$ cat src/rtl/seq_mult_radix4.sv
// Sequential radix-4 multiplier: consumes one two-bit digit of |B| per clock and
// applies the result sign at the end, so signed and unsigned share one datapath.
module seq_mult_radix4 #(
  parameter int WIDTH = 8
) (
  input  logic               clk,
  input  logic               rst,
  input  logic               in_valid,
  output logic               in_ready,
  input  logic [WIDTH-1:0]   A,
  input  logic [WIDTH-1:0]   B,
  input  logic               signed_mode,
  output logic               out_valid,
  input  logic               out_ready,
  output logic [2*WIDTH-1:0] P
);
  localparam int STEPS = WIDTH / 2;
  localparam int CW    = (STEPS > 1) ? $clog2(STEPS) : 1;
  localparam int PW    = 2 * WIDTH;

  typedef enum logic [1:0] {
    IDLE = 2'd0,
    BUSY = 2'd1,
    DONE = 2'd2
  } state_t;

  state_t           state_r;
  logic [PW-1:0]    mcand_r;
  logic [WIDTH-1:0] mplier_r;
  logic [PW-1:0]    acc_r;
  logic [CW-1:0]    step_r;
  logic             sign_r;
  logic             in_ready_r;
  logic             out_valid_r;
  logic [PW-1:0]    p_r;

  logic [PW-1:0]    pp_s;
  logic [PW-1:0]    acc_next_s;
  logic [PW-1:0]    result_s;
  logic             last_s;

  // The most negative input maps to 2^(WIDTH-1), which still fits in WIDTH unsigned bits.
  function automatic logic [WIDTH-1:0] magnitude(input logic [WIDTH-1:0] v, input logic is_signed);
    if (is_signed && v[WIDTH-1]) begin
      return ~v + {{(WIDTH-1){1'b0}}, 1'b1};
    end else begin
      return v;
    end
  endfunction

  assign in_ready  = in_ready_r;
  assign out_valid = out_valid_r;
  assign P         = p_r;

  // Partial product of the current digit (multiplicand is pre-shifted by 2k) and the sum it yields
  always_comb begin
    pp_s = {PW{1'b0}};
    case (mplier_r[1:0])
      2'b00:   pp_s = {PW{1'b0}};
      2'b01:   pp_s = mcand_r;
      2'b10:   pp_s = mcand_r << 1;
      2'b11:   pp_s = mcand_r + (mcand_r << 1);
      default: pp_s = {PW{1'b0}};
    endcase
    acc_next_s = acc_r + pp_s;
    last_s     = (step_r == CW'(STEPS - 1));
    if (sign_r) begin
      result_s = ~acc_next_s + {{(PW-1){1'b0}}, 1'b1};
    end else begin
      result_s = acc_next_s;
    end
  end

  // Control FSM with the datapath registers and registered handshake outputs
  always_ff @(posedge clk) begin
    if (rst) begin
      state_r     <= IDLE;
      in_ready_r  <= 1'b1;
      out_valid_r <= 1'b0;
      p_r         <= {PW{1'b0}};
      acc_r       <= {PW{1'b0}};
      mcand_r     <= {PW{1'b0}};
      mplier_r    <= {WIDTH{1'b0}};
      step_r      <= {CW{1'b0}};
      sign_r      <= 1'b0;
    end else begin
      case (state_r)
        IDLE: begin
          if (in_valid) begin
            mcand_r    <= {{WIDTH{1'b0}}, magnitude(A, signed_mode)};
            mplier_r   <= magnitude(B, signed_mode);
            sign_r     <= signed_mode & (A[WIDTH-1] ^ B[WIDTH-1]);
            acc_r      <= {PW{1'b0}};
            step_r     <= {CW{1'b0}};
            state_r    <= BUSY;
            in_ready_r <= 1'b0;
          end
        end
        BUSY: begin
          acc_r    <= acc_next_s;
          mcand_r  <= mcand_r << 2;
          mplier_r <= mplier_r >> 2;
          step_r   <= step_r + CW'(1);
          if (last_s) begin
            p_r         <= result_s;
            state_r     <= DONE;
            out_valid_r <= 1'b1;
          end
        end
        DONE: begin
          // No accept on the hand-off edge: in_ready only rises once IDLE is reached.
          if (out_ready) begin
            state_r     <= IDLE;
            out_valid_r <= 1'b0;
            in_ready_r  <= 1'b1;
          end
        end
        default: begin
          state_r     <= IDLE;
          in_ready_r  <= 1'b1;
          out_valid_r <= 1'b0;
        end
      endcase
    end
  end

endmodule

$ cat config.mk
export PLATFORM = asap7
export DESIGN_NAME = seq_mult_radix4
export DESIGN_NICKNAME = d
export VERILOG_FILES = /design/src/rtl/seq_mult_radix4.sv
export SDC_FILE = /design/constraint.sdc
export NUM_CORES = 1
export LEC_CHECK = 0
export ABC_AREA = 1
export BUFFER_PORTS_ARGS = -buffer_cell BUFx2_ASAP7_75t_R
export CORE_MARGIN = 2
export CORE_UTILIZATION = 40
export CORNER = BC
export CTS_CLUSTER_DIAMETER = 25
export CTS_CLUSTER_SIZE = 24
export DETAILED_ROUTE_END_ITERATION = 16
export GPL_TIMING_DRIVEN = 0
export SKIP_CTS_REPAIR_TIMING = 1
export SLEW_MARGIN = 20
export SYNTH_ARGS = -nofsm -noshare
export SYNTH_HDL_FRONTEND = slang
export SYNTH_SLANG_ARGS = --single-unit
$ cat constraint.sdc
# times in ps, capacitances in fF
create_clock -name clk -period 1010 [get_ports clk]
set_input_delay 50.5 -clock clk [delete_from_list [all_inputs] [get_ports clk]]
set_output_delay 50.5 -clock clk [all_outputs]
set_load 1 [all_outputs]
-- Yosys cells after proc, flatten, opt, wreduce, memory -nomap -nowiden
Index checks and enable logic that the tools add are counted.
- bits in registers: 63
- input port bits: 21
- output and inout port bits: 18
- logic and storage cells: 64
- add/sub/neg operators: 6
- equality and inequality tests: 9
- multiplexer cells: 22
- bitwise logic cells: 7
- reductions and logical operators: 11
- operator list (cell ; number):
    $pmux 16 s2 ; 2
    $pmux 16 s4 ; 1
    $mux 16 ; 3
    $add 16x16->16 ; 2
    $mux 8 ; 3
    $add 16x1->16 const B ; 1
    $add 8x1->8 const B ; 2
    $not 16->16 ; 1
    $not 8->8 ; 2
    $pmux 8 s2 ; 1
    $reduce_and 3->1 ; 3
    $eq 2x2->1 const B ; 4
    $mux 2 ; 4
    $ne 2x2->1 const B ; 3
    $pmux 1 s3 ; 2
    $pmux 2 s3 ; 1
    $reduce_and 2->1 ; 3
    $eq 2x1->1 const B ; 2
    $logic_not 2->1 ; 2
    $mux 1 ; 4
    $pmux 2 s2 ; 1
    $add 2x1->2 const B ; 1
    $logic_and 1x1->1 ; 2
    $not 1->1 ; 2
    3 further kinds ; 3

-- Logic depth before layout (Yosys ltp)
Gate-level depths: netlist of run 1.
- depth after elaboration: 6
- mapped depth: 22
- gate-level depth less buffers: 21

-- Worst setup path after synthesis of run 1
No wires, ideal clock.
- path kind: flip-flop to flip-flop
- start point: register mplier_r[1]
- end point: register p_r[14], in the netlist P[14]
- setup time: 11.3 ps
- data arrival time: 392.0 ps
- data required time: 998.7 ps
- setup slack: 606.8 ps
- cell stages (with the launch flop): 21
- path buffers: 0
- clock period less this slack: 403.2 ps
- path through: DFFHQNx1 NOR2x1 XOR2x2 INVx1 FAx1 FAx1 INVx1 FAx1 AND3x1 OAI21x1 AOI21x1 NAND2x2 AOI21x1 NAND2x2 NOR2x2 NAND2x2 NOR2x2 NOR2x2 NOR2x2 XNOR2x1 AOI21x1
- word-level cells in the longest chain between the ends: 6
- elaborated cells between the ends (all ways): 9
- those cells by class: 2 x add/sub; 3 x eq/ne; 2 x mux; 1 x bitwise; 1 x reduce/logical
- RTL lines (item ; RTL line ; text):
    from (decl) ; 29 ; logic [WIDTH-1:0] mplier_r;
    from (signal assigned) ; 83 ; mplier_r <= {WIDTH{1'b0}};
    from (signal assigned) ; 91 ; mplier_r <= magnitude(B, signed_mode);
    from (signal assigned) ; 102 ; mplier_r <= mplier_r >> 2;
    $eq 2x2->1, or another cell as far along ; 58 ; case (mplier_r[1:0])
    $pmux 16 s4 * ; 58 ;
    $add 16x16->16 * ; 65 ; acc_next_s = acc_r + pp_s;
    $not 16->16 ; 68 ; result_s = ~acc_next_s + {{(PW-1){1'b0}}, 1'b1};
    $add 16x1->16 ; 68 ;
    $mux 16 * ; 67 ; if (sign_r) begin
    to (signal assigned) ; 80 ; p_r <= {PW{1'b0}};
    to (signal assigned) ; 105 ; p_r <= result_s;
    to (decl) ; 35 ; logic [PW-1:0] p_r;
Every way passes the cells marked *; elsewhere a longest branch is shown, timed or not.
A chain may end at the register's enable or synchronous reset.

-- Worst setup path after layout of run 1
Same ends and word-level chain as after synthesis.

==> impl_metrics.tcl, run 1 <==
set metrics [dict create \
    critPathSlowestCell "FAx1" \
    cts.sinks 63 \
    setup_viol 0 \
    top_layer_used "M5" \
    clk_latency_ps 49 \
    synth-adder-area-share_pct 0.9942 \
    cp_max_fo 4 \
    n_antenna_cell 0 \
    synth_cell_types 37 \
    grt_pass1_vias 5894 \
    wirelength_um 1831 \
    syn_area_um2 87.99 \
    worstSetupPathType "reg2reg" \
    synthFlopType "DFFHQNx1" \
    cts-root-buf "BUFx4" \
    core_region_area_um2 214.9 \
    max_stage_delay_ps 57 \
    yosys_register_bits 63 \
    dr_wl_m4_um 94 \
    finalWorstSetupSlack_ps 579.6 \
    num_io_pins 39 \
    arrival_ps 469 \
    period_minus_slack_ps 430.4 \
    final_nets 850 \
    grt-ovfl-total 0 \
    p_sw_share_pct 38.32 \
    synth.avg_cell_area_um2 0.1132 \
    holdWs_ps 14.85 \
    clock_skew_ps 3.618 \
    cpLargestDelayFamily "simple AND/OR/NAND/NOR gates" \
    synth_xor_area_share_pct 11.73 \
    place.gp.congestion 0.5608 \
    hold_viol_final 0 \
    antenna_left 0 \
    routed-wl-m3_um 899 \
    rsz0062_at_grt "false" \
    synthArstFlopShare_pct 0 \
    vias 6246 \
    fmax_mhz 2323 \
    portBuffers 38 \
    grt_pass1_wl_um 2938 \
    crit_path_end_kind "register" \
    yosys_warnings 1 \
    grt_max_degree 14 \
    p_leak_nw 63.77 \
    slew_headroom_pct 80.50 \
    required_ps 1049 \
    avgRoutedWirePerCell_um 1.950 \
    drt_iter0_drc 50 \
    dieWidth_um 18.83 \
    wirelength_m2_um 802 \
    fin_setup_tns_ps 0 \
    power_frac_clock_pct 28.2 \
    cts_made_buffers 9 \
    die_h_um 18.83 \
    ys_seq_area_share_pct 20.88 \
    outcome "complete, no violations" \
    cp_common_cell "NOR2x2" \
    hp-class "in2reg" \
    vias_per_cell 6.652 \
    fillCellCount 1200 \
    drt_pass1_iterations 4 \
    yosys.area_share.simple_pct 23.74 \
    path_buf_inv 2 \
    drc 0 \
    grtUsageTotal_pct 6.341 \
    htreeDepth 3 \
    p_comb_share_pct 32.3 \
    slew_violations 0 \
    syn-num-nets 801 \
    place_ws_ps 580.0 \
    synth_compound_area_share_pct 32.46 \
    fin_crit_sh_pct 42.62 \
    syn_inst 777 \
    seq_area_um2 18.37 \
    crit_chain "NOR2x1 -> XOR2x2 -> INVx1 -> FAx1 -> FAx1 -> INVx1 -> FAx1 -> AND3x1 -> OAI21x1 -> AOI21x1 -> NAND2x2 -> AOI21x1 -> NAND2x2 -> NOR2x2 -> NAND2x2 -> NOR2x2 -> NOR2x2 -> NOR2x2 -> XNOR2x1 -> AOI21x1" \
    p_sw_uw 98.01 \
    drv_cap 0 \
    hpwl_um 1486 \
    clk_pin_slew_worst_paths_ps 20 \
    cts_buffer_depth 2 \
    worst_setup_path_start_kind "register" \
    powerDensity_nw_per_um2 2678 \
    p_seq_share_pct 39.5 \
    p_int_uw 157.7 \
    num_rows 54 \
    synth_comb_area_leader "compound AO/OA/AOI/OAI gates" \
    worst_pin_slew_ps 62.41 \
    vdd_ir_drop_max_v 0.0008149 \
    multi_input_area_um2 60.65 \
    area_growth_pct 8.567 \
    fp.dieArea_um2 354.6 \
    cts_tree "done" \
    drive_gt1_share_pct 32.49 \
    initial_core_util_pct 40.94 \
]
-- Yosys cell counts (all sizes together), types with 3 or more instances --
master | instances | area, um2
AND2 | 44 | 3.907
OA21 | 49 | 5.001
OAI21 | 58 | 6.765
NOR2 | 72 | 6.998
DFFHQN | 63 | 18.37
XNOR2 | 13 | 2.114
AOI21 | 67 | 7.815
AND3 | 11 | 0.9623
OA211 | 3 | 0.3499
NAND3 | 8 | 1.414
BUF | 28 | 2.420
AO32 | 24 | 2.799
AO21 | 35 | 3.062
NAND2 | 74 | 6.765
AO22 | 12 | 1.575
INV | 146 | 6.546
XOR2 | 51 | 8.209
NOR3 | 3 | 0.4811
FA | 3 | 0.6124
-- final cells by class --
type,instances,area share (%)
Tap cell,108,3.297
Timing Repair Buffer,38,2.900
Sequential cell,63,19.23
Buffer,28,2.534
Clock buffer,9,0.9615
Multi-Input combinational cell,540,63.49
Clock inverter,7,0.7326
Inverter,146,6.853
-- layer usage --
metal	global-route usage, %	up-vias
M3	13.01	169
M2	14.60	3446
M6	0	0
M7	0	-
M1	-	2600
M5	1.343	0
M4	1.609	31
-- through the flow --
step,area (um2),utilization [%],power [mW],std cells
final,95.53,44.44,0.2558,939
after global routing,95.53,44.44,0.2638,939
after CTS,95.53,44.44,0.2572,939
after detailed placement,93.91,43.69,0.1878,923
after global placement,93.91,43.69,0.1876,923
after floorplan,87.99,-,0.1772,777
-- power by group through the flow --
| stage | clock, mW | sequential [mW] | combinational [mW] |
|---|---|---|---|
| floorplan | 0 | 0.104 | 0.0727 |
| global placement | 0 | 0.105 | 0.0828 |
| detailed placement | 0 | 0.105 | 0.0829 |
| CTS | 0.0730 | 0.101 | 0.0830 |
| global route | 0.0760 | 0.101 | 0.0865 |
| finish | 0.0720 | 0.101 | 0.0827 |
-- worst register-to-register path, stage by stage (launching register included) --
cell	delay, ps
DFFHQNx1	54
NOR2x1	16
XOR2x2	29
INVx1	10
FAx1	22
FAx1	30
INVx1	17
FAx1	57
AND3x1	27
OAI21x1	11
AOI21x1	15
NAND2x2	15
AOI21x1	14
NAND2x2	15
NOR2x2	12
NAND2x2	13
NOR2x2	14
NOR2x2	14
NOR2x2	10
XNOR2x1	17
AOI21x1	10
-- kinds of logic (layout without fill, tap and decap cells) --
logic type,count (synthesis),after routing
compound gates,255,255
simple gates,216,216
buf+inv,174,228
xor+xnor,64,64
flops,63,63
fa+ha+maj,5,5
-- state kept, by name, summed over array words and instances, names as in the netlist --
name,flops
step_r,2
acc_r,16
mplier_r,8
P,16
state_r,2
sign_r,1
mcand_r,16
in_ready,1
out_valid,1
-- path summary, 6_finish.rpt --
check	startpoint	endpoint	slack (ps)	depth (start not counted)
worst max register to register	mplier_r[1]	P[14]	580	20
worst max-delay path	mplier_r[1]	P[14]	580	20
worst min-delay path	A[0]	mcand_r[0]	15	2
worst min register to register	in_ready	in_ready	35	1
-- cells in the final DEF (no fill, tap or decap), types with 24 or more instances in the layout --
master    Yosys  routed
AND2x2       43      43
AO21x1       35      35
AO32x1       24      24
AOI21x1      67      67
BUFx2        20      58
DFFHQNx1     63      63
INVx1       135     135
NAND2x1      69      69
NOR2x1       60      60
OA21x2       49      49
OAI21x1      58      58
XOR2x2       49      49
No activity file was read; power rests on OpenSTA's default activity.
==> run 2, diff against run 1 <==
==> constraint.sdc (replaced) <==
# times in ps, capacitances in fF
create_clock -name clk -period 395 [get_ports clk]
set_input_delay 19.75 -clock clk [delete_from_list [all_inputs] [get_ports clk]]
set_output_delay 19.75 -clock clk [all_outputs]
set_load 1 [all_outputs]
==> run 2 against run 1 <==
The flow now finishes with violations (setup timing). Largest cell class unchanged. Total power grew to 2.8 times the previous value. Combinational power grew to 2.9 times the previous value. Maximum frequency grew 6.7%. Core utilization grew 1.7 points. Sequential share of layout area shrank 0.69 points. Highest routed layer unchanged. Critical path type unchanged. Final area grew 3.9%. Sequential power grew to 2.6 times the previous value. Global-route usage shrank 0.11 points.
==> impl_metrics.tcl, run 2 (same netlist as run 1, synthesis figures left out) <==
set metrics [dict create \
    grt-ovfl-total 0 \
    place.gp.congestion 0.5758 \
    cp_max_fo 7 \
    postLayoutCoreUtil_pct 46.16 \
    fillCellCount 1235 \
    drt_iter0_drc 57 \
    area_growth_pct 12.76 \
    vias 6318 \
    final_common_cell "INVx1" \
    drive_gt1_share_pct 35.73 \
    portBuffers 38 \
    place_ws_ps -33.56 \
    grt_pass1_wl_um 2899 \
    hpwl_um 1486 \
    drc 0 \
    finalWorstSetupSlack_ps -8.324 \
    seq_area_um2 18.40 \
    fp.dieArea_um2 354.6 \
    worst_setup_path_start_kind "register" \
    fmax_mhz 2479 \
    cts_buffer_depth 2 \
    required_ps 435 \
    slew_headroom_pct 81.21 \
    crit_path_end_kind "register" \
    die_h_um 18.83 \
    htreeDepth 3 \
    drv_cap 0 \
    layout_common_cells "INVx1, NAND2x1, AOI21x1, BUFx2, DFFHQNx1" \
    outcome "finished, violations left" \
    vias_per_cell 6.513 \
    clk_pin_slew_worst_paths_ps 20 \
    slew_violations 0 \
    avgRoutedWirePerCell_um 1.912 \
    p_leak_nw 67.58 \
    rsz0062_at_grt "true" \
    final_nets 881 \
    setup_viol 4 \
    clock_skew_ps 3.364 \
    powerDensity_nw_per_um2 7329 \
    antenna_left 0 \
    grt_max_degree 14 \
    worstSetupPathType "reg2reg" \
    n_antenna_cell 0 \
    wirelength_um 1855 \
    clk_latency_ps 49 \
    worst_pin_slew_ps 60.12 \
    hold_viol_final 0 \
    cts_made_buffers 9 \
    num_io_pins 39 \
    initial_core_util_pct 40.94 \
    multi_input_area_um2 60.94 \
    num_rows 54 \
    cts_tree "done" \
    cts-root-buf "BUFx4" \
    period_minus_slack_ps 403.3 \
    fin_crit_sh_pct 102.1 \
    cts.sinks 63 \
    violations "setup timing" \
    drt_pass1_iterations 4 \
    vdd_ir_drop_max_v 0.002431 \
    grtUsageTotal_pct 6.230 \
    dieWidth_um 18.83 \
    arrival_ps 443 \
    core_region_area_um2 214.9 \
    hp-class "in2reg" \
    grt_pass1_vias 5827 \
]
## run 2: cell types whose count changed in the layout (fill, tap and decap cells not counted), sizes merged
cell | before | now
BUF | 75 | 108
INV | 153 | 150
CKINVDC | 0 | 1
## run 2: routing by layer
layer  routed length, um  GRT usage, %  vias up
M1                     -             -     2662
M2                   798         14.21     3463
M3                   933         12.95      166
M4                    91         1.642       27
M5                    31         1.188        0
M6                     0             0        0
M7                     0             0        -
## run 2: worst paths after layout
check                                  from         end  slack, ps  depth (start not counted)
worst max-delay path            mplier_r[0]       P[14]         -8                         22
worst min-delay path                   A[7]  mcand_r[7]          1                          4
worst max register to register  mplier_r[0]       P[14]         -8                         22
worst min register to register     in_ready    in_ready         35                          1
## run 2: area by class of cell
type | instances | share of cell area [%]
plain buffers | 28 | 2.469
repair buffers | 69 | 5.422
flip-flops and latches | 63 | 18.55
multi-input cells | 540 | 61.43
clock buffers | 11 | 1.602
well taps | 108 | 3.174
inverters | 146 | 6.613
clock inverters | 5 | 0.7494
## run 2: critical path, cell delays in order (launching register included)
cell and delay, ps:
DFFHQNx1 41, BUFx6f 17, NOR2x2 8, XOR2x2 23, INVx2 8, FAx1 21, FAx1 29, INVx1 14
FAx1 43, BUFx3 19, AND3x4 18, OAI21x1 8, AOI21x1 14, NAND2x2 14, AOI21x1 13, NAND2x2 14
NOR2x2 11, NAND2x2 12, NOR2x2 13, NOR2x2 14, NOR2x2 9, XNOR2x1 17, AOI21x1 10
## run 2: per-stage QoR
step                      TNS, ps  cell area, um2  total power, mW  std cells  hold slack, ps
final                      -20.61           99.22           0.7272        970           1.485
after global routing       -123.3           99.22           0.7486        970           1.099
after CTS                  -144.6           96.34           0.7052        939          -17.04
after detailed placement   -153.5           94.01           0.4807        923           35.03
after global placement     -146.7           94.01           0.4805        923           34.94
after floorplan            -12.30           88.09           0.4537        777           22.05
## run 2: power breakdown
part	internal, mW	total (mW)	switching, mW
registers	0.251	0.259	0.00798
logic	0.105	0.238	0.133
clock network	0.116	0.231	0.115
total	0.471	0.727	0.256
